This design was run with a modified .lib file in place of the original IHP SG13G2 PDK's. Gate delays, capacitances and power were changed (see the excerpt below), so these are not the results of the original IHP SG13G2. The PDK's .lef, .gds and wire RC files are unchanged.

File: config.mk
export PLATFORM = ihp-sg13g2
export DESIGN_NAME = conv_out_stream_flat
export DESIGN_NICKNAME = d
export VERILOG_FILES = /design/src/rtl/conv_pkg.sv /design/src/rtl/conv_out_stream_if.sv /design/src/rtl/conv_out_buf.sv /design/src/rtl/conv_out_stream.sv /design/src/flat_wrapper.sv
export SDC_FILE = /design/constraint.sdc
export NUM_CORES = 1
export LEC_CHECK = 0
export ABC_AREA = 1
export BUFFER_PORTS_ARGS = -buffer_cell sg13g2_buf_2
export CAP_MARGIN = 20
export CELL_PAD_IN_SITES_DETAIL_PLACEMENT = 0
export CELL_PAD_IN_SITES_GLOBAL_PLACEMENT = 1
export CORE_ASPECT_RATIO = 0.5
export CORE_UTILIZATION = 45
export CTS_CLUSTER_DIAMETER = 80
export DETAILED_ROUTE_END_ITERATION = 8
export LIB_FILES = /design/modified/sg13g2_stdcell_typ_1p20V_25C.lib
export PLACE_DENSITY = 0.84
export SYNTH_ARGS = -nofsm -noshare
export SYNTH_HDL_FRONTEND = slang
export SYNTH_SLANG_ARGS = --single-unit
File: constraint.sdc
create_clock -name clk -period 1.47 [get_ports clk]
set_input_delay 0.3675 -clock clk [delete_from_list [all_inputs] [get_ports clk]]
set_output_delay 0.3675 -clock clk [all_outputs]
set_load 0.02 [all_outputs]
File: src/rtl/conv_pkg.sv
// rtl/conv_pkg.sv - shared widths and FSM encoding for the conv_out_stream slice
package conv_pkg;

    localparam int DATA_WIDTH_OUT    = 16;
    localparam int ADDRESS_WIDTH_OUT = 6;
    localparam int COUNT_WIDTH       = ADDRESS_WIDTH_OUT + 1;
    localparam int BUF_DEPTH         = 2 ** ADDRESS_WIDTH_OUT;

    typedef enum logic [1:0] {
        IDLE    = 2'd0,
        COLLECT = 2'd1,
        DRAIN   = 2'd2,
        FIN     = 2'd3
    } state_t;

endpackage

File: src/rtl/conv_out_stream_if.sv
// rtl/conv_out_stream_if.sv - valid/ready result stream between conv_out_stream and the host bridge
interface conv_out_stream_if;
    import conv_pkg::*;

    logic [DATA_WIDTH_OUT-1:0] m_data_o;
    logic                      m_valid_o;
    logic                      m_ready_i;
    logic                      m_last_o;

    modport master (
        output m_data_o,
        output m_valid_o,
        output m_last_o,
        input  m_ready_i
    );

    modport slave (
        input  m_data_o,
        input  m_valid_o,
        input  m_last_o,
        output m_ready_i
    );

endinterface

File: src/rtl/conv_out_buf.sv
// rtl/conv_out_buf.sv - result buffer: synchronous write port, asynchronous read port
module conv_out_buf #(
    parameter int DATA_WIDTH = 16,
    parameter int ADDR_WIDTH = 6
) (
    input  logic                  clk,
    input  logic                  we,
    input  logic [ADDR_WIDTH-1:0] wa,
    input  logic [DATA_WIDTH-1:0] wd,
    input  logic [ADDR_WIDTH-1:0] ra,
    output logic [DATA_WIDTH-1:0] rd
);

    // Contents survive reset; only frames written since start are ever streamed meaningfully.
    logic [DATA_WIDTH-1:0] mem [2**ADDR_WIDTH];

    // Capture a core result on the write edge.
    always_ff @(posedge clk) begin
        if (we) begin
            mem[wa] <= wd;
        end
    end

    assign rd = mem[ra];

endmodule

File: src/rtl/conv_out_stream.sv
// rtl/conv_out_stream.sv - collects conv core results and streams a frame out; CONV_OUT_PEAK_EN adds peak_o
module conv_out_stream
    import conv_pkg::*;
(
    input  logic                         clk,
    input  logic                         rst_a,
    input  logic                         start_i,
    input  logic                         wr_i,
    input  logic [ADDRESS_WIDTH_OUT-1:0] addr_i,
    input  logic [DATA_WIDTH_OUT-1:0]    data_i,
    input  logic                         done_i,
    conv_out_stream_if.master            m,
    output logic [COUNT_WIDTH-1:0]       len_o,
    output logic                         busy_o,
    output logic                         done_o,
    output logic                         err_o
`ifdef CONV_OUT_PEAK_EN
    ,
    output logic [DATA_WIDTH_OUT-1:0]    peak_o
`endif
);

    state_t                       state;
    state_t                       state_next;
    logic [COUNT_WIDTH-1:0]       len_q;
    logic [COUNT_WIDTH-1:0]       rd_ptr;
    logic [DATA_WIDTH_OUT-1:0]    data_q;
    logic                         valid_q;
    logic                         last_q;
    logic                         err_q;

    logic                         collect_wr;
    logic                         handshake;
    logic [COUNT_WIDTH-1:0]       wr_len;
    logic [COUNT_WIDTH-1:0]       eff_len;
    logic [COUNT_WIDTH-1:0]       len_m1;
    logic [COUNT_WIDTH-1:0]       nxt_ptr;
    logic [ADDRESS_WIDTH_OUT-1:0] rd_addr;
    logic [DATA_WIDTH_OUT-1:0]    rd_data;

    // A write only lands while collecting, and a start in the same cycle discards it.
    assign collect_wr = (state == COLLECT) && wr_i && !start_i;
    assign handshake  = valid_q && m.m_ready_i;
    assign wr_len     = {1'b0, addr_i} + COUNT_WIDTH'(1);
    // Length including a write in this cycle, so wr_i with done_i counts before the transition.
    assign eff_len    = (collect_wr && (wr_len > len_q)) ? wr_len : len_q;
    assign len_m1     = len_q - COUNT_WIDTH'(1);
    assign nxt_ptr    = rd_ptr + COUNT_WIDTH'(1);
    // Before the first beat the output register is primed from rd_ptr; afterwards it prefetches rd_ptr+1.
    assign rd_addr    = valid_q ? nxt_ptr[ADDRESS_WIDTH_OUT-1:0] : rd_ptr[ADDRESS_WIDTH_OUT-1:0];

    conv_out_buf #(
        .DATA_WIDTH (DATA_WIDTH_OUT),
        .ADDR_WIDTH (ADDRESS_WIDTH_OUT)
    ) u_buf (
        .clk (clk),
        .we  (collect_wr),
        .wa  (addr_i),
        .wd  (data_i),
        .ra  (rd_addr),
        .rd  (rd_data)
    );

    // State register.
    always_ff @(posedge clk or negedge rst_a) begin
        if (!rst_a) begin
            state <= IDLE;
        end else begin
            state <= state_next;
        end
    end

    // Next-state: start always wins and (re)opens a frame.
    always_comb begin
        state_next = state;
        case (state)
            IDLE: begin
                if (start_i) state_next = COLLECT;
            end
            COLLECT: begin
                if (start_i)     state_next = COLLECT;
                else if (done_i) state_next = (eff_len != '0) ? DRAIN : FIN;
            end
            DRAIN: begin
                if (start_i)                  state_next = COLLECT;
                else if (handshake && last_q) state_next = FIN;
            end
            FIN: begin
                state_next = start_i ? COLLECT : IDLE;
            end
            default: state_next = IDLE;
        endcase
    end

    // State-decoded outputs.
    always_comb begin
        busy_o = (state == COLLECT) || (state == DRAIN);
        done_o = (state == FIN);
    end

    // Frame length, read pointer, stream output register and sticky error.
    always_ff @(posedge clk or negedge rst_a) begin
        if (!rst_a) begin
            len_q   <= '0;
            rd_ptr  <= '0;
            data_q  <= '0;
            valid_q <= 1'b0;
            last_q  <= 1'b0;
            err_q   <= 1'b0;
        end else if (start_i) begin
            len_q   <= '0;
            rd_ptr  <= '0;
            valid_q <= 1'b0;
            last_q  <= 1'b0;
            if (state == IDLE) begin
                err_q <= 1'b0;
            end
        end else begin
            case (state)
                IDLE: begin
                    if (wr_i || done_i) err_q <= 1'b1;
                end
                COLLECT: begin
                    len_q <= eff_len;
                end
                DRAIN: begin
                    if (wr_i || done_i) err_q <= 1'b1;
                    if (!valid_q) begin
                        data_q  <= rd_data;
                        valid_q <= 1'b1;
                        last_q  <= (rd_ptr == len_m1);
                    end else if (handshake) begin
                        if (last_q) begin
                            valid_q <= 1'b0;
                            last_q  <= 1'b0;
                        end else begin
                            rd_ptr <= nxt_ptr;
                            data_q <= rd_data;
                            last_q <= (nxt_ptr == len_m1);
                        end
                    end
                end
                default: begin
                end
            endcase
        end
    end

    assign m.m_data_o  = data_q;
    assign m.m_valid_o = valid_q;
    assign m.m_last_o  = last_q;
    assign len_o       = len_q;
    assign err_o       = err_q;

`ifdef CONV_OUT_PEAK_EN
    logic [DATA_WIDTH_OUT-1:0] peak_q;

    // Running unsigned maximum of samples accepted in the current frame.
    always_ff @(posedge clk or negedge rst_a) begin
        if (!rst_a) begin
            peak_q <= '0;
        end else if (start_i) begin
            peak_q <= '0;
        end else if (collect_wr && (data_i > peak_q)) begin
            peak_q <= data_i;
        end
    end

    assign peak_o = peak_q;
`endif

endmodule
File: src/flat_wrapper.sv
// flat-port wrapper written by rule: the top's interface ports become plain ports
module conv_out_stream_flat import conv_pkg::*;
  (clk, rst_a, start_i, wr_i, addr_i, data_i, done_i, len_o, busy_o, done_o, err_o, m_m_data_o, m_m_valid_o, m_m_last_o, m_m_ready_i);
  conv_out_stream_if m_i ();
  input  logic clk;
  input  logic rst_a;
  input  logic start_i;
  input  logic wr_i;
  input  logic [ADDRESS_WIDTH_OUT-1:0] addr_i;
  input  logic [DATA_WIDTH_OUT-1:0] data_i;
  input  logic done_i;
  output logic [COUNT_WIDTH-1:0] len_o;
  output logic busy_o;
  output logic done_o;
  output logic err_o;
  output wire logic [$bits(m_i.m_data_o)-1:0] m_m_data_o;
  output wire logic [$bits(m_i.m_valid_o)-1:0] m_m_valid_o;
  output wire logic [$bits(m_i.m_last_o)-1:0] m_m_last_o;
  input wire logic [$bits(m_i.m_ready_i)-1:0] m_m_ready_i;
  assign m_m_data_o = m_i.m_data_o;
  assign m_m_valid_o = m_i.m_valid_o;
  assign m_m_last_o = m_i.m_last_o;
  assign m_i.m_ready_i = m_m_ready_i;
  conv_out_stream u_core (.clk(clk), .rst_a(rst_a), .start_i(start_i), .wr_i(wr_i), .addr_i(addr_i), .data_i(data_i), .done_i(done_i), .m(m_i), .len_o(len_o), .busy_o(busy_o), .done_o(done_o), .err_o(err_o));
endmodule
File: ihp-sg13g2_excerpts/config.mk
# From ihp-sg13g2/config.mk (excerpt)
# The design's config.mk overrides what is set with ?=.
export DONT_USE_CELLS += \
sg13g2_lgcp_1 \
sg13g2_sighold \
sg13g2_slgcp_1 \
sg13g2_dfrbp_2
export CORE_MARGIN ?= 17.5
export PLACE_DENSITY ?= 0.65
export MIN_ROUTING_LAYER    ?= Metal2
export MAX_ROUTING_LAYER    ?= Metal5
File: ihp-sg13g2_excerpts/tech.lef
# From ihp-sg13g2/lef/sg13g2_tech.lef (excerpt)
LAYER Metal1
  TYPE ROUTING ;
  DIRECTION HORIZONTAL ;
  PITCH 0.42 ;
  WIDTH 0.16 ;
END Metal1
LAYER Metal2
  TYPE ROUTING ;
  DIRECTION VERTICAL ;
  PITCH 0.48 ;
  WIDTH 0.20 ;
END Metal2
LAYER Metal3
  TYPE ROUTING ;
  DIRECTION HORIZONTAL ;
  PITCH 0.42 ;
  WIDTH 0.20 ;
END Metal3
LAYER Metal4
  TYPE ROUTING ;
  DIRECTION VERTICAL ;
  PITCH 0.48 ;
  WIDTH 0.20 ;
END Metal4
LAYER Metal5
  TYPE ROUTING ;
  DIRECTION HORIZONTAL ;
  PITCH 0.42 ;
  WIDTH 0.20 ;
END Metal5
# From ihp-sg13g2/lef/sg13g2_stdcell.lef (excerpt)
SITE CoreSite
  CLASS CORE ;
  SIZE 0.48 BY 3.78 ;
END CoreSite
File: ihp-sg13g2_excerpts/setRC.tcl
# From ihp-sg13g2/setRC.tcl (excerpt)
# kohm/um and pF/um, for estimates until the routed wires are extracted.
set_layer_rc -layer Metal2 -resistance 2.53519E-03 -capacitance 1.69121E-04
set_layer_rc -layer Metal3 -resistance 1.54329E-03 -capacitance 1.82832E-04
set_layer_rc -layer Metal4 -resistance 6.31424E-04 -capacitance 1.66454E-04
set_layer_rc -layer Metal5 -resistance 6.84051E-04 -capacitance 8.57431E-05
set_wire_rc -signal -resistance 2.07259E-03 -capacitance 1.73072E-04
set_wire_rc -clock -resistance 2.48603E-03 -capacitance 1.44812E-04
File: ihp-sg13g2_excerpts/modified/cells.lib
/* modified .lib: these are not the original PDK's values */
/* Excerpt of the modified library that the flow read. Cells: for some kinds of gate, the type with
   the most total area after synthesis of the first run. Some cells of the worst setup path after
   synthesis of the first run are included. Some of that path's arcs have their delay table, with
   only the index points near the path's slews and loads. Where several tables fit an arc's edges,
   the slowest sets its delay; tables that set no delay on this path are left out. Further tables
   are examples, with their first few index points only. Other cells, attributes and tables are
   omitted. */
/* /design/modified/sg13g2_stdcell_typ_1p20V_25C.lib (modified) */
library (sg13g2_stdcell_typ_1p20V_25C) {
  delay_model : table_lookup;
  capacitive_load_unit (1,pf);
  leakage_power_unit : "1pW";
  time_unit : "1ns";
  voltage_unit : "1V";
  input_threshold_pct_fall : 50;
  input_threshold_pct_rise : 50;
  nom_voltage : 1.2;
  output_threshold_pct_fall : 50;
  output_threshold_pct_rise : 50;
  slew_lower_threshold_pct_fall : 20;
  slew_lower_threshold_pct_rise : 20;
  slew_upper_threshold_pct_fall : 80;
  slew_upper_threshold_pct_rise : 80;
  power_lut_template (POWER_7x7ds1) {
    variable_1 : input_transition_time;
    variable_2 : total_output_net_capacitance;
  }
  lu_table_template (TIMING_DELAY_7x7ds1) {
    variable_1 : input_net_transition;
    variable_2 : total_output_net_capacitance;
  }
  power_lut_template (passive_POWER_7x1ds1) {
    variable_1 : input_transition_time;
  }
  cell (sg13g2_a21oi_1) {
    area : 9.072;
    cell_leakage_power : 106.464;
    pin (Y) {
      direction : "output";
      function : "!((A1*A2)+B1)";
      timing () {
        related_pin : "A2";
        timing_sense : negative_unate;
        timing_type : combinational;
        cell_fall (TIMING_DELAY_7x7ds1) {
          index_1 ("0.0186, 0.0966");
          index_2 ("0.001, 0.0234");
          values ( \
            "0.038042, 0.120271", \
            "0.0630969, 0.152757" \
          );
        }
      }
    }
    pin (A1) {
      direction : "input";
      capacitance : 0.00247141;
    }
    pin (A2) {
      direction : "input";
      capacitance : 0.00250058;
    }
    pin (B1) {
      direction : "input";
      capacitance : 0.0023602;
    }
  }
  cell (sg13g2_and2_1) {
    area : 9.072;
    cell_leakage_power : 89.4465;
    pin (X) {
      direction : "output";
      function : "(A*B)";
      timing () {
        related_pin : "A";
        timing_sense : positive_unate;
        timing_type : combinational;
        cell_rise (TIMING_DELAY_7x7ds1) {
          index_1 ("0.0186, 0.0966, 0.174");
          index_2 ("0.001, 0.0234");
          values ( \
            "0.0742532, 0.151292", \
            "0.110306, 0.188434", \
            "0.133964, 0.213018" \
          );
        }
      }
    }
    pin (A) {
      direction : "input";
      capacitance : 0.00302565;
    }
    pin (B) {
      direction : "input";
      capacitance : 0.00301798;
    }
  }
  cell (sg13g2_buf_4) {
    area : 14.5152;
    cell_leakage_power : 276.63;
    pin (X) {
      direction : "output";
      function : "A";
      timing () {
        related_pin : "A";
        timing_sense : positive_unate;
        timing_type : combinational;
        cell_rise (TIMING_DELAY_7x7ds1) {
          index_1 ("0.0186, 0.0966");
          index_2 ("0.001, 0.0936, 0.156");
          values ( \
            "0.0857439, 0.177231, 0.230498", \
            "0.1362, 0.229118, 0.282108" \
          );
        }
      }
    }
    pin (A) {
      direction : "input";
      capacitance : 0.00392428;
    }
  }
  cell (sg13g2_dfrbpq_1) {
    area : 48.9888;
    cell_leakage_power : 311.415;
    pin (Q) {
      direction : "output";
      function : "IQ";
      timing () {
        related_pin : "CLK";
        timing_sense : non_unate;
        timing_type : rising_edge;
        cell_rise (TIMING_DELAY_7x7ds1) {
          index_1 ("0.0186, 0.0966");
          index_2 ("0.0234, 0.039");
          values ( \
            "0.259221, 0.3099", \
            "0.303851, 0.354667" \
          );
        }
      }
    }
    pin (CLK) {
      direction : "input";
      capacitance : 0.00318513;
      internal_power () {
        rise_power (passive_POWER_7x1ds1) {
          index_1 ("0.0186, 0.0966, 0.174");
          values ( \
            "0.00740136, 0.00714254, 0.00716022" \
          );
        }
      }
    }
    pin (D) {
      direction : "input";
      capacitance : 0.00163256;
    }
    pin (RESET_B) {
      direction : "input";
      capacitance : 0.00584966;
    }
    ff (IQ,IQN) {
      clear : "RESET_B'";
      clocked_on : "CLK";
      next_state : "D";
    }
  }
  cell (sg13g2_inv_1) {
    area : 5.4432;
    cell_leakage_power : 40.9521;
    pin (Y) {
      direction : "output";
      function : "!(A)";
      timing () {
        related_pin : "A";
        timing_sense : negative_unate;
        timing_type : combinational;
        cell_fall (TIMING_DELAY_7x7ds1) {
          index_1 ("0.0186, 0.0966, 0.174");
          index_2 ("0.001, 0.0234, 0.039");
          values ( \
            "0.0143163, 0.0519467, 0.0767578", \
            "0.0285726, 0.084852, 0.111947", \
            "0.0362929, 0.109364, 0.141244" \
          );
        }
      }
    }
    pin (A) {
      direction : "input";
      capacitance : 0.00318287;
    }
  }
  cell (sg13g2_nand2_1) {
    area : 7.2576;
    cell_leakage_power : 63.3716;
    pin (Y) {
      direction : "output";
      function : "!(A*B)";
      internal_power () {
        related_pin : "B";
        rise_power (POWER_7x7ds1) {
          index_1 ("0.0186, 0.0966");
          index_2 ("0.001, 0.0234");
          values ( \
            "0.000978257, 0.00105225", \
            "0.000901751, 0.000983979" \
          );
        }
      }
    }
    pin (A) {
      direction : "input";
      capacitance : 0.00288593;
    }
    pin (B) {
      direction : "input";
      capacitance : 0.00297812;
    }
  }
  cell (sg13g2_nand3_1) {
    area : 9.072;
    pin (Y) {
      direction : "output";
      function : "!(A*B*C)";
      timing () {
        related_pin : "A";
        timing_sense : negative_unate;
        timing_type : combinational;
        cell_rise (TIMING_DELAY_7x7ds1) {
          index_1 ("0.0186, 0.0966");
          index_2 ("0.001, 0.0234");
          values ( \
            "0.0194701, 0.0679343", \
            "0.0374636, 0.1006" \
          );
        }
      }
    }
    pin (A) {
      direction : "input";
      capacitance : 0.00287977;
    }
    pin (B) {
      direction : "input";
      capacitance : 0.00300949;
    }
    pin (C) {
      direction : "input";
      capacitance : 0.00297917;
    }
  }
  cell (sg13g2_nor2_1) {
    area : 7.2576;
    cell_leakage_power : 70.485;
    pin (Y) {
      direction : "output";
      function : "!(A+B)";
      timing () {
        related_pin : "A";
        timing_sense : negative_unate;
        timing_type : combinational;
        cell_rise (TIMING_DELAY_7x7ds1) {
          index_1 ("0.0186, 0.0966, 0.174");
          index_2 ("0.001, 0.0234, 0.039");
          values ( \
            "0.0515959, 0.212688, 0.323116", \
            "0.080701, 0.250969, 0.361769", \
            "0.0965156, 0.284371, 0.396584" \
          );
        }
      }
    }
    pin (A) {
      direction : "input";
      capacitance : 0.003588;
    }
    pin (B) {
      direction : "input";
      capacitance : 0.00344449;
    }
  }
  cell (sg13g2_o21ai_1) {
    area : 9.072;
    cell_leakage_power : 91.1808;
    pin (Y) {
      direction : "output";
      function : "!((A1+A2)*B1)";
      timing () {
        related_pin : "A1";
        timing_sense : negative_unate;
        timing_type : combinational;
        cell_rise (TIMING_DELAY_7x7ds1) {
          index_1 ("0.0186, 0.0966, 0.174");
          index_2 ("0.001, 0.0234");
          values ( \
            "0.0454522, 0.152066", \
            "0.0648368, 0.174102", \
            "0.0774411, 0.19296" \
          );
        }
      }
      internal_power () {
        related_pin : "B1";
        rise_power (POWER_7x7ds1) {
          index_1 ("0.0186, 0.0966, 0.174");
          index_2 ("0.001, 0.0234, 0.039");
          values ( \
            "0.000932116, 0.00121478, 0.00121058", \
            "0.000847703, 0.00108487, 0.00110632", \
            "0.000929313, 0.00100525, 0.0010803" \
          );
        }
      }
    }
    pin (A1) {
      direction : "input";
      capacitance : 0.00401214;
    }
    pin (A2) {
      direction : "input";
      capacitance : 0.00397531;
    }
    pin (B1) {
      direction : "input";
      capacitance : 0.00381946;
    }
  }
  cell (sg13g2_or2_1) {
    area : 9.072;
    cell_leakage_power : 102.257;
    pin (X) {
      direction : "output";
      function : "(A+B)";
      timing () {
        related_pin : "A";
        timing_sense : positive_unate;
        timing_type : combinational;
        cell_rise (TIMING_DELAY_7x7ds1) {
          index_1 ("0.0186, 0.0966");
          index_2 ("0.001, 0.0234, 0.039");
          values ( \
            "0.0704584, 0.152926, 0.207217", \
            "0.116913, 0.200035, 0.254393" \
          );
        }
      }
    }
    pin (A) {
      direction : "input";
      capacitance : 0.00224656;
    }
    pin (B) {
      direction : "input";
      capacitance : 0.00209038;
    }
  }
  cell (sg13g2_tiehi) {
    area : 7.2576;
    cell_leakage_power : 44.7109;
    pin (L_HI) {
      direction : "output";
      function : "1";
    }
  }
  cell (sg13g2_xnor2_1) {
    area : 14.5152;
    cell_leakage_power : 165.552;
    pin (Y) {
      direction : "output";
      function : "!(A^B)";
      timing () {
        related_pin : "B";
        timing_sense : positive_unate;
        timing_type : combinational;
        when : "A";
        cell_rise (TIMING_DELAY_7x7ds1) {
          index_1 ("0.0186, 0.0966, 0.174");
          index_2 ("0.001, 0.0234");
          values ( \
            "0.0517346, 0.102521", \
            "0.0762516, 0.128183", \
            "0.092476, 0.145087" \
          );
        }
      }
    }
    pin (A) {
      direction : "input";
      capacitance : 0.00466609;
    }
    pin (B) {
      direction : "input";
      capacitance : 0.0042233;
    }
  }
}
# results with the modified .lib
# The excerpt's cells in the synthesized netlist of the first run
# synth_cells_by_type
cell_type	count	area_um2
dfrbpq_1	1059	51879.1
o21ai_1	1188	10777.5
nand2_1	1331	9659.9
nand3_1	689	6250.6
buf_4	289	4194.9
a21oi_1	222	2014.0
inv_1	229	1246.5
xnor2_1	22	319.3
nor2_1	6	43.5
and2_1	1	9.1
or2_1	1	9.1
tiehi	1	7.3
types not in the excerpt (15)	1224	12484.7
all cells	6262	98895.5

# Slew, load and delay along the worst setup path after synthesis of the first run
# OpenSTA, ideal clock, no wires.
# synth_launch
path_kind	reg2reg
launch_clk_at_ns	0.0000
# synth_arcs
cell_type	arc	edge_in_out	input_transition_ns	load_pF	arc_delay_ns
dfrbpq_1	CLK -> Q	rise -> rise	0.0000	0.0292	0.2675
buf_8	A -> X	rise -> rise	0.1480	0.0184	0.1416
buf_8	A -> X	rise -> rise	0.0350	0.0347	0.0932
xnor2_1	B -> Y	rise -> rise	0.0379	0.0041	0.0648
buf_4	A -> X	rise -> rise	0.0508	0.0153	0.1208
inv_1	A -> Y	rise -> fall	0.0411	0.0089	0.0336
buf_8	A -> X	fall -> fall	0.0270	0.0431	0.0991
buf_16	A -> X	fall -> fall	0.0385	0.0625	0.1011
buf_8	A -> X	fall -> fall	0.0341	0.0476	0.1051
buf_8	A -> X	fall -> fall	0.0407	0.0290	0.1010
nand3_1	B -> Y	fall -> rise	0.0328	0.0031	0.0310
nand3_1	B -> Y	rise -> fall	0.0273	0.0029	0.0513
nand2_1	B -> Y	fall -> rise	0.0405	0.0031	0.0305
nand3_1	B -> Y	rise -> fall	0.0232	0.0028	0.0502
nand3_1	A -> Y	fall -> rise	0.0376	0.0025	0.0274
a21oi_1	A2 -> Y	rise -> fall	0.0269	0.0022	0.0452
nand2b_1	A_N -> Y	fall -> fall	0.0314	0.0016	0.0537
# synth_path_end
t_arrival_ns	1.4174
t_required_ns	1.3322
slack_ns	-0.0852

# results with the modified .lib
==> results of run 1 <==
[where the power goes]
| part | switching [W] | total [W] | internal (W) |
|---|---|---|---|
| clock | 0.0101 | 0.0268 | 0.0167 |
| combinational | 0.00677 | 0.0112 | 0.00446 |
| sequential | 0.00114 | 0.0300 | 0.0289 |
[cells by family after synthesis]
logic type / count (synthesis) / synth area share
AND/OR/NAND/NOR: 2907 / 0.243
AO/OA/AOI/OAI: 1416 / 0.130
flip-flops: 1059 / 0.525
buffers and inverters: 857 / 0.0994
XOR/XNOR: 22 / 0.00323
other: 1 / 0.0000734
[cell type report]
type	count	area (µm²)	area share
sequential	1059	51900	0.407
multi-input combinational	4345	37600	0.295
timing repair buffer	1300	20600	0.161
clock buffer	188	8510	0.0667
tie	1024	7430	0.0583
inverter	234	1400	0.0109
clock inverter	1	7.26	0.0000569
[flip-flops by register name, summed over array words and instances, names as in the netlist]
| register | count |
|---|---|
| u_core.err_o | 1 |
| u_core.len_o | 7 |
| u_core.m.m_data_o | 16 |
| u_core.m.m_last_o | 1 |
| u_core.m.m_valid_o | 1 |
| u_core.rd_ptr | 7 |
| u_core.state | 2 |
| u_core.u_buf.mem | 1024 |
[layout by cell type, fill, tap and decap left out, drive strengths merged, types with 4 or more instances in the layout]
cell type    Yosys  layout
buf            623    1484
nand2         1338    1338
o21ai         1188    1188
dfrbpq        1059    1059
tiehi            1    1024
nand2b         863     863
nand3          689     689
inv            234     235
a21oi          223     223
xnor2           22      22
nor2             6       6
a22oi            4       4
nand4            4       4
nand3b           4       4
dlygate4sd3      0       4
[final timing paths]
| kind | endpoint | slack (ns) | cells after the start | start |
|---|---|---|---|---|
| min | u_core.u_buf.mem[13][8]$_DFFE_PP_ | 0.16 | 3 | data_i[8] |
| max in group asynchronous | u_core.m.m_data_o[14]$_DFFE_PN0P_ | 0.80 | 3 | rst_a |
| min reg2reg | u_core.u_buf.mem[44][12]$_DFFE_PP_ | 0.30 | 2 | u_core.u_buf.mem[44][12]$_DFFE_PP_ |
| min in group asynchronous | u_core.len_o[6]$_DFFE_PN0P_ | 0.22 | 1 | rst_a |
| max reg2reg | u_core.m.m_data_o[6]$_DFFE_PN0P_ | -0.39 | 15 | u_core.rd_ptr[1]$_DFFE_PN0P_ |
| max | u_core.m.m_data_o[6]$_DFFE_PN0P_ | -0.39 | 15 | u_core.rd_ptr[1]$_DFFE_PN0P_ |
[through the flow]
stage | total power, W | worst slack [ns]
6_report | 0.0681 | -0.386
5_1_grt | 0.0704 | -0.480
4_1_cts | 0.0675 | -0.429
3_5_place_dp | 0.0401 | -1.34
3_3_place_gp | 0.0399 | -0.555
2_1_floorplan | 0.0359 | -0.00405
[worst max-delay path, cell delays in order, from the launching register on]
cell and delay, ns:
sg13g2_dfrbpq_2 0.24, sg13g2_xnor2_1 0.09, sg13g2_nand2_2 0.03, sg13g2_nand2_2 0.15
sg13g2_inv_8 0.12, sg13g2_buf_4 0.18, sg13g2_buf_1 0.24, sg13g2_nand2b_1 0.08
sg13g2_a21oi_1 0.08, sg13g2_a21oi_1 0.12, sg13g2_nand2_1 0.05, sg13g2_nand3_1 0.10
sg13g2_nand3_1 0.08, sg13g2_nand2_1 0.06, sg13g2_inv_2 0.03, sg13g2_a22oi_1 0.04
[timing repair]
item	4_1_cts	5_1_grt
hold endpoints to repair	10	0
pin swaps	55	54
hold buffers	4	0
gates resized for setup	278	102
setup buffers	38	10
setup endpoints to repair	810	479
[per-layer routing]
metal   global-route usage  routed length (µm)
Metal5                   0                  32
Metal4             0.00202                9270
Metal3               0.214              117000
Metal2               0.265              115000
==> impl_metrics.csv, run 1 <==
group,metric,value,unit
timing,number_of_max_fanout_violations_in_the_final_report,1,
timing,timing.final.ws_setup,-0.386,ns
timing,number_of_max_slew_violations_in_the_final_report,0,
routing,wl_per_cell,29.6,µm
timing,ratio_of_final_minimum_period_to_clock_period,1.26,
placed_design,dp_cells,7913,
clocking,clk_transition_reported_paths,0.03,ns
placed_design,placedInstanceArea,0.116,mm²
yosys,synth.largest_area_cell,"sg13g2_dfrbpq_1",
timing,final-setup-viol-count,17,
placed_design,gpl.final_weighted_congestion,0.478,
routing,dr_total_vias,46682,
flow_run,maxCapViolCount,0,
timing,fin_worst_hold_slack,0.157,ns
yosys,syn_area_per_cell,15.8,µm²
power,power.density,534,mW/mm²
finish,area_growth,28.9,%
critical_path,critical_path_class,"reg2reg",
outcome,failed_checks,"max-fanout violations, negative setup slack",
placed_design,detailedPlacementHpwl,183000,µm
yosys,synthTopCellsByArea,"sg13g2_dfrbpq_1, sg13g2_o21ai_1, sg13g2_nand2_1, sg13g2_nand2b_1, sg13g2_nand3_1",
grt,grt_max_degree,17,
yosys,synthMostInstantiatedCell,"sg13g2_nand2_1",
grt,total_global_routing_overflow,0,
clocking,clock_sinks,1059,
power,leakagePower,5030,nW
clocking,cts-root-to-sink-buffers,4,
yosys,post_synth_instance_area,0.0989,mm²
critical_path,cp.required,1.85,ns
routing,drc_violations_left,0,
grt,wire_length_of_the_first_global_routing_pass,354000,µm
floorplanning,pin_count,56,
grt,grt_util_all_layers,0.119,
floorplanning,die_area,0.256,mm²
clocking,cts_tree,"built",
yosys,ys_seq_area_frac,0.525,
clocking,insertion_delay,0.55,ns
finish,layout.core_utilization,0.585,
floorplanning,starting_utilization_of_the_core_area,0.454,
floorplanning,die_y,366,µm
grt,first_global_vias,46781,
routing,dr_iter_0_viols,2558,
grt,grt_antenna_before_repair,1,
critical_path,crit_end_element,"flip-flop",
floorplanning,floorplan.core_area,0.218,mm²
critical_path,crit_fanout,8,
clocking,cts-htree-levels,5,
power,peakVddDrop,0.0481,V
finish,fillCellCount,11378,
timing,final-hold-violation-count,0,
finish,nNetsFinal,8174,
outcome,result_of_the_run,"finished with violations",
timing,fin_worst_skew,0.0233,ns
floorplanning,rows,87,
critical_path,startpoint_type,"flip-flop",
floorplanning,die-width,698,µm
yosys,synth_top_flop_cell,"sg13g2_dfrbpq_1",
routing,drt_first_pass_iters,5,
yosys,synth_seq_cells,1059,
timing,max_freq,539,MHz
routing,drt_wl_total,241000,µm
finish,number_of_diodes_added_for_antenna_fixing,0,
yosys,yosys_warnings,1,
timing,rsz0062_at_grt,"yes",
finish,post-route-cell-area,0.127,mm²
finish,post_route_cells_drive_above_1_share,0.156,
clocking,number_of_buffers_created_by_cts,182,
placed_design,placement.io_buffers,55,
routing,per_cell_via_count_in_the_routed_design,5.73,
timing,min_period,1.86,ns
floorplanning,tapcell.inserted,0,
yosys,synth_top_area_share,0.525,
yosys,netlist-cell-type-count,27,
routing,antenna_left,0,
yosys,synth_commonest_cells,"sg13g2_nand2_1, sg13g2_o21ai_1, sg13g2_dfrbpq_1, sg13g2_nand2b_1, sg13g2_nand3_1",
timing,max_slew_headroom_at_the_worst_pin,0.790,
timing,setup_total_negative_slack,-4.99,ns
hold_path,hold_crit_path_type,"in2reg",
timing,worstMarginPinSlew,0.526,ns
clocking,cts.root.buffer_cell,"sg13g2_buf_16",
finish,final_cells,8151,
critical_path,arrival,2.24,ns
yosys,synthesis.instances,6262,
Power figures use the tool's default switching activity.
==> run 2, diff against run 1 <==
--- a/config.mk
+++ b/config.mk
@@ -11,11 +11,11 @@
 export CELL_PAD_IN_SITES_DETAIL_PLACEMENT = 0
 export CELL_PAD_IN_SITES_GLOBAL_PLACEMENT = 1
 export CORE_ASPECT_RATIO = 0.5
-export CORE_UTILIZATION = 45
+export CORE_UTILIZATION = 35
 export CTS_CLUSTER_DIAMETER = 80
 export DETAILED_ROUTE_END_ITERATION = 8
 export LIB_FILES = /design/modified/sg13g2_stdcell_typ_1p20V_25C.lib
-export PLACE_DENSITY = 0.84
+export PLACE_DENSITY = 0.69
 export SYNTH_ARGS = -nofsm -noshare
 export SYNTH_HDL_FRONTEND = slang
 export SYNTH_SLANG_ARGS = --single-unit
# results with the modified .lib
==> run 2 against run 1 <==
Net effect:
- the run still ends with max-fanout violations, negative setup slack unresolved
- sequential share of layout area is 0.39 points higher
- clock skew increased by 0.013 ns
- critical path depth shrank 2
- sequential cell count unchanged
- first-iteration DRC count decreased by 20%
- wire length is 1.3% higher
- combinational power is 4% lower
- design area is 0.95% lower
- maximum frequency increased by 0.23%
- clock power about the same
- largest cell class unchanged
- largest power group unchanged
==> impl_metrics.csv, run 2 (synthesis results as in run 1) <==
group,metric,value,unit
outcome,result_of_the_run,"finished with violations",
outcome,failed_checks,"max-fanout violations, negative setup slack",
floorplanning,die_y,411,µm
critical_path,crit_fanout,4,
critical_path,crit_end_element,"flip-flop",
timing,min_period,1.85,ns
finish,fillCellCount,16720,
clocking,cts-htree-levels,5,
grt,grt_util_all_layers,0.0951,
finish,final_cells,8131,
power,peakVddDrop,0.0328,V
finish,nNetsFinal,8153,
placed_design,detailedPlacementHpwl,186000,µm
routing,total_metal4_wirelength_after_detailed_routing,4180,µm
timing,number_of_max_slew_violations_in_the_final_report,0,
floorplanning,floorplan.core_area,0.281,mm²
flow_run,maxCapViolCount,0,
timing,timing.final.ws_setup,-0.382,ns
timing,final-setup-viol-count,17,
timing,worstMarginPinSlew,0.348,ns
routing,drt_wl_total,245000,µm
critical_path,critical_path_class,"reg2reg",
routing,per_cell_via_count_in_the_routed_design,5.60,
finish,post-route-cell-area,0.126,mm²
finish,post_route_cells_drive_above_1_share,0.147,
timing,fin_worst_hold_slack,0.132,ns
routing,antenna_left,0,
finish,multi_input_area,0.0374,mm²
placed_design,placedInstanceArea,0.115,mm²
timing,ratio_of_final_minimum_period_to_clock_period,1.26,
placed_design,gpl.final_weighted_congestion,0.445,
clocking,cts.root.buffer_cell,"sg13g2_buf_16",
floorplanning,pin_count,56,
power,leakagePower,8060,nW
floorplanning,tapcell.inserted,0,
routing,dr_iter_0_viols,2056,
finish,number_of_diodes_added_for_antenna_fixing,0,
timing,max_freq,540,MHz
placed_design,dp_cells,7904,
floorplanning,starting_utilization_of_the_core_area,0.352,
floorplanning,die_area,0.323,mm²
routing,drc_violations_left,0,
floorplanning,die-width,787,µm
clocking,insertion_delay,0.56,ns
clocking,clock_sinks,1059,
routing,drt_first_pass_iters,5,
timing,rsz0062_at_grt,"yes",
routing,route.metal3.wl,120000,µm
placed_design,placement.io_buffers,55,
finish,mostFrequentLayoutCell,"sg13g2_nand2_1",
timing,final-hold-violation-count,0,
grt,grt_antenna_before_repair,1,
grt,grt_max_degree,17,
routing,wl_per_cell,30.1,µm
routing,dr_total_vias,45531,
finish,area_growth,27.6,%
grt,first_global_vias,46717,
grt,total_global_routing_overflow,0,
clocking,number_of_buffers_created_by_cts,182,
clocking,clk_transition_reported_paths,0.03,ns
finish,regMostFlops,"u_core.u_buf.mem",
critical_path,startpoint_type,"flip-flop",
finish,largest_register_ff_count,1024,
grt,wire_length_of_the_first_global_routing_pass,356000,µm
timing,max_slew_headroom_at_the_worst_pin,0.861,
finish,footprint_of_the_flip_flops_and_latches,0.0519,mm²
power,power.density,536,mW/mm²
critical_path,cp_common_cell,"sg13g2_buf_8",
clocking,cts-root-to-sink-buffers,4,
floorplanning,rows,99,
critical_path,crit_path_top_delay_cell,"sg13g2_dfrbpq_2",
clocking,cts_tree,"built",
finish,layout.cells.most_common_list,"sg13g2_nand2_1, sg13g2_o21ai_1, sg13g2_dfrbpq_1",
critical_path,crit_path_max_incr_delay,0.24,ns
power,finalPower,0.0676,W
timing,fin_worst_skew,0.0365,ns
critical_path,crit_path_cell_trace,"buf_1, buf_8, o21ai_1, buf_8, buf_16, buf_8, a21oi_1, nand2_1, nand3_1, nand3_1, nand2_1, inv_1, a22oi_1",
hold_path,hold_crit_path_type,"in2reg",
critical_path,cp.required,1.86,ns
placed_design,worst_slack_at_placement,-0.686,ns
timing,number_of_max_fanout_violations_in_the_final_report,1,
routing,top_layer_used,"Metal5",
critical_path,arrival,2.24,ns
routing,wirelength_metal2,120000,µm
==> run 2: report_power, final <==
| group | switching [W] | internal [W] |
|---|---|---|
| clock | 0.0102 | 0.0167 |
| combinational | 0.00666 | 0.00405 |
| sequential | 0.00115 | 0.0289 |
| total | 0.0180 | 0.0496 |
==> run 2: worst paths after layout <==
kind / start / end / slack, ns / cells after the start
max: u_core.m.m_valid_o$_DFFE_PN0P_ / u_core.m.m_data_o[0]$_DFFE_PN0P_ / -0.38 / 13
min: m_m_ready_i / u_core.m.m_last_o$_DFFE_PN0P_ / 0.13 / 5
max reg2reg: u_core.m.m_valid_o$_DFFE_PN0P_ / u_core.m.m_data_o[0]$_DFFE_PN0P_ / -0.38 / 13
min reg2reg: u_core.u_buf.mem[28][2]$_DFFE_PP_ / u_core.u_buf.mem[28][2]$_DFFE_PP_ / 0.30 / 2
max in group asynchronous: rst_a / u_core.len_o[3]$_DFFE_PN0P_ / 0.85 / 3
min in group asynchronous: rst_a / u_core.m.m_data_o[12]$_DFFE_PN0P_ / 0.20 / 1
==> run 2: layout make-up <==
type                            instances  area share
Clock inverter                          2   0.0000862
Clock buffer                          188      0.0674
Multi-Input combinational cell       4345       0.297
Tie cell                             1024      0.0589
Timing Repair Buffer                 1279       0.155
Sequential cell                      1059       0.411
Inverter                              234      0.0109
==> run 2: stage by stage <==
stage	util	setup TNS, ns
floorplan	-	-0.0130
global placement	0.411	-234.30
detailed placement	0.411	-248.59
CTS	0.446	-6.31
global route	0.449	-8.31
finish	0.449	-5.21
==> run 2: per-layer routing <==
layer	vias up	GRT usage
Metal2	20837	0.209
Metal5	-	0.000735
Metal3	597	0.173
Metal1	24084	-
Metal4	13	0.000328
==> run 2: worst max-delay path: cells and delay by family (launching register included) <==
kind | cells | cell delay, ns
buffers and inverters | 6 | 0.71
and+or+nand+nor | 4 | 0.50
AOI/OAI and AO/OA | 3 | 0.27
DFF | 1 | 0.24
==> run 2: repair_timing <==
action | 4_1_cts | 5_1_grt
setup endpoints to repair | 570 | 506
pin swaps | 52 | 37
hold buffers | 2 | 0
endpoints found under the hold margin | 4 | 0
setup buffers | 19 | 18
gates resized for setup | 170 | 100
==> run 3, diff against run 2 <==
--- a/config.mk
+++ b/config.mk
@@ -16,6 +16,8 @@
 export DETAILED_ROUTE_END_ITERATION = 8
 export LIB_FILES = /design/modified/sg13g2_stdcell_typ_1p20V_25C.lib
 export PLACE_DENSITY = 0.69
+export SETUP_SLACK_MARGIN = 0.05
+export SKIP_CTS_REPAIR_TIMING = 1
 export SYNTH_ARGS = -nofsm -noshare
 export SYNTH_HDL_FRONTEND = slang
 export SYNTH_SLANG_ARGS = --single-unit
# results with the modified .lib
==> run 3 against run 2 <==
Net effect:
- the flow still finishes with violations (max-fanout violations, negative setup slack)
- global-route usage grew 0.13 points
- wire length grew 2.0%
- design area grew 0.40%
- worst setup slack lost 0.14 ns
- register-to-register slack lost 0.14 ns
- clock skew shrank 0.0083 ns
- sequential share of layout area shrank 0.16 points
- highest routed layer unchanged
==> impl_metrics.csv, run 3 (synthesis results as in run 1) <==
group,metric,value,unit
routing,wirelength_metal2,119000,µm
finish,post_route_cells_drive_above_1_share,0.151,
placed_design,detailedPlacementHpwl,191000,µm
timing,max_slew_headroom_at_the_worst_pin,0.847,
power,peakVddDrop,0.0225,V
critical_path,crit_fanout,8,
clocking,insertion_delay,0.56,ns
timing,number_of_max_fanout_violations_in_the_final_report,1,
clocking,clock_sinks,1059,
placed_design,gpl.final_weighted_congestion,0.458,
floorplanning,floorplan.core_area,0.281,mm²
critical_path,crit_end_element,"flip-flop",
critical_path,crit_path_max_incr_delay,0.22,ns
routing,drc_violations_left,0,
routing,dr_iter_0_viols,1990,
routing,route.metal3.wl,126000,µm
routing,drt_first_pass_iters,5,
finish,nNetsFinal,8144,
routing,wl_per_cell,30.7,µm
routing,total_metal4_wirelength_after_detailed_routing,4480,µm
timing,worstMarginPinSlew,0.384,ns
power,leakagePower,8040,nW
grt,total_global_routing_overflow,0,
clocking,cts-root-to-sink-buffers,4,
power,power.density,539,mW/mm²
placed_design,placement.io_buffers,55,
routing,per_cell_via_count_in_the_routed_design,5.62,
timing,rsz0062_at_grt,"yes",
placed_design,worst_slack_at_placement,-1.29,ns
finish,area_growth,28.1,%
clocking,number_of_buffers_created_by_cts,183,
timing,number_of_max_slew_violations_in_the_final_report,0,
routing,drt_wl_total,249000,µm
timing,final-hold-violation-count,0,
critical_path,critical_path_class,"reg2reg",
hold_path,hold_crit_path_type,"in2reg",
outcome,failed_checks,"max-fanout violations, negative setup slack",
finish,number_of_diodes_added_for_antenna_fixing,0,
critical_path,cp.required,1.87,ns
floorplanning,die-width,787,µm
finish,mostFrequentLayoutCell,"sg13g2_nand2_1",
clocking,cts-htree-levels,5,
floorplanning,tapcell.inserted,0,
grt,first_global_vias,46391,
grt,grt_util_all_layers,0.0964,
power,finalPower,0.0684,W
routing,dr_total_vias,45679,
timing,min_period,1.99,ns
floorplanning,die_y,411,µm
clocking,cts_tree,"built",
floorplanning,die_area,0.323,mm²
floorplanning,rows,99,
timing,fin_worst_skew,0.0282,ns
critical_path,startpoint_type,"flip-flop",
timing,timing.final.ws_setup,-0.517,ns
grt,wire_length_of_the_first_global_routing_pass,358000,µm
timing,setup_total_negative_slack,-7.25,ns
clocking,clk_transition_reported_paths,0.03,ns
critical_path,crit_path_top_delay_cell,"sg13g2_dfrbpq_2",
routing,antenna_left,0,
floorplanning,pin_count,56,
critical_path,crit_path_cell_trace,"buf_2, xnor2_1, nand2_2, nand2_2, inv_8, buf_1, buf_8, buf_2, nand2b_1, a21oi_1, a21oi_1, nand2_1, nand3_1, nand3_1, a21oi_2, nand2b_1",
flow_run,maxCapViolCount,0,
timing,fin_worst_hold_slack,0.0900,ns
finish,fillCellCount,16796,
finish,regMostFlops,"u_core.u_buf.mem",
finish,largest_register_ff_count,1024,
grt,grt_antenna_before_repair,2,
critical_path,arrival,2.38,ns
clocking,cts.root.buffer_cell,"sg13g2_buf_16",
outcome,result_of_the_run,"finished with violations",
grt,grt_max_degree,17,
floorplanning,starting_utilization_of_the_core_area,0.352,
finish,layout.cells.most_common_list,"sg13g2_nand2_1, sg13g2_o21ai_1, sg13g2_dfrbpq_1",
timing,final-setup-viol-count,17,
timing,ratio_of_final_minimum_period_to_clock_period,1.35,
timing,max_freq,503,MHz
==> run 3: changes by cell type in the layout (fill, tap and decap cells not counted), moves of 5 or more <==
cell            change
sg13g2_buf_1       -30
sg13g2_buf_4       +29
sg13g2_buf_2       -26
sg13g2_buf_8       +17
sg13g2_nand2_1     -10
sg13g2_nand2_2     +10
sg13g2_a21oi_1      +5
sg13g2_a21oi_2      -5
==> run 3: area by class of cell <==
| class | count | area, µm² | share of cell area |
|---|---|---|---|
| sequential | 1059 | 51900 | 0.410 |
| multi-input combinational | 4345 | 37500 | 0.296 |
| timing repair buffer | 1269 | 19900 | 0.157 |
| clock buffer | 190 | 8620 | 0.0680 |
| tie | 1024 | 7430 | 0.0586 |
| inverter | 234 | 1360 | 0.0108 |
| clock inverter | 4 | 29.0 | 0.000229 |
==> run 3: stage by stage <==
| stage | utilization | area (µm²) | instances |
|---|---|---|---|
| final | 0.451 | 127000 | 8125 |
| after global placement | 0.411 | 116000 | 7873 |
| after CTS | 0.442 | 124000 | 8070 |
| after floorplan | - | 107000 | 7285 |
| after global routing | 0.451 | 127000 | 8125 |
| after detailed placement | 0.411 | 116000 | 7876 |
==> run 3: final timing paths <==
kind                                                        start                                  to  slack (ns)  depth (start not counted)
worst max register to register       u_core.rd_ptr[0]$_DFFE_PN0P_   u_core.m.m_data_o[15]$_DFFE_PN0P_       -0.52                         16
worst min register to register  u_core.u_buf.mem[19][0]$_DFFE_PP_   u_core.u_buf.mem[19][0]$_DFFE_PP_        0.30                          2
worst max-delay path                 u_core.rd_ptr[0]$_DFFE_PN0P_   u_core.m.m_data_o[15]$_DFFE_PN0P_       -0.52                         16
worst min-delay path                                   data_i[11]  u_core.u_buf.mem[34][11]$_DFFE_PP_        0.09                          3
min in group asynchronous                                   rst_a   u_core.m.m_data_o[13]$_DFFE_PN0P_        0.22                          1
max in group asynchronous                                   rst_a    u_core.m.m_data_o[6]$_DFFE_PN0P_        0.79                          2
==> run 3: metal layers <==
layer,vias up,share of wire,GRT usage
Metal3,608,0.50,0.180
Metal2,20979,0.48,0.205
Metal4,15,0.018,0.0000756
Metal5,-,0.0014,0.000517
Metal1,24077,-,-
==> run 3: critical path, delay by kind of cell, from the launching register on <==
| kind | cells | cell delay [ns] |
|---|---|---|
| xor gates and xnor gates | 1 | 0.08 |
| and+or+nand+nor | 7 | 0.72 |
| buffers and inverters | 5 | 0.61 |
| AOI/OAI and AO/OA | 3 | 0.20 |
| DFF | 1 | 0.22 |
==> run 3: where the power goes <==
part | total (W) | internal [W] | switching [W]
Clock | 0.0272 | 0.0169 | 0.0102
Combinational | 0.0111 | 0.00431 | 0.00680
Sequential | 0.0301 | 0.0289 | 0.00120
Total | 0.0684 | 0.0501 | 0.0182
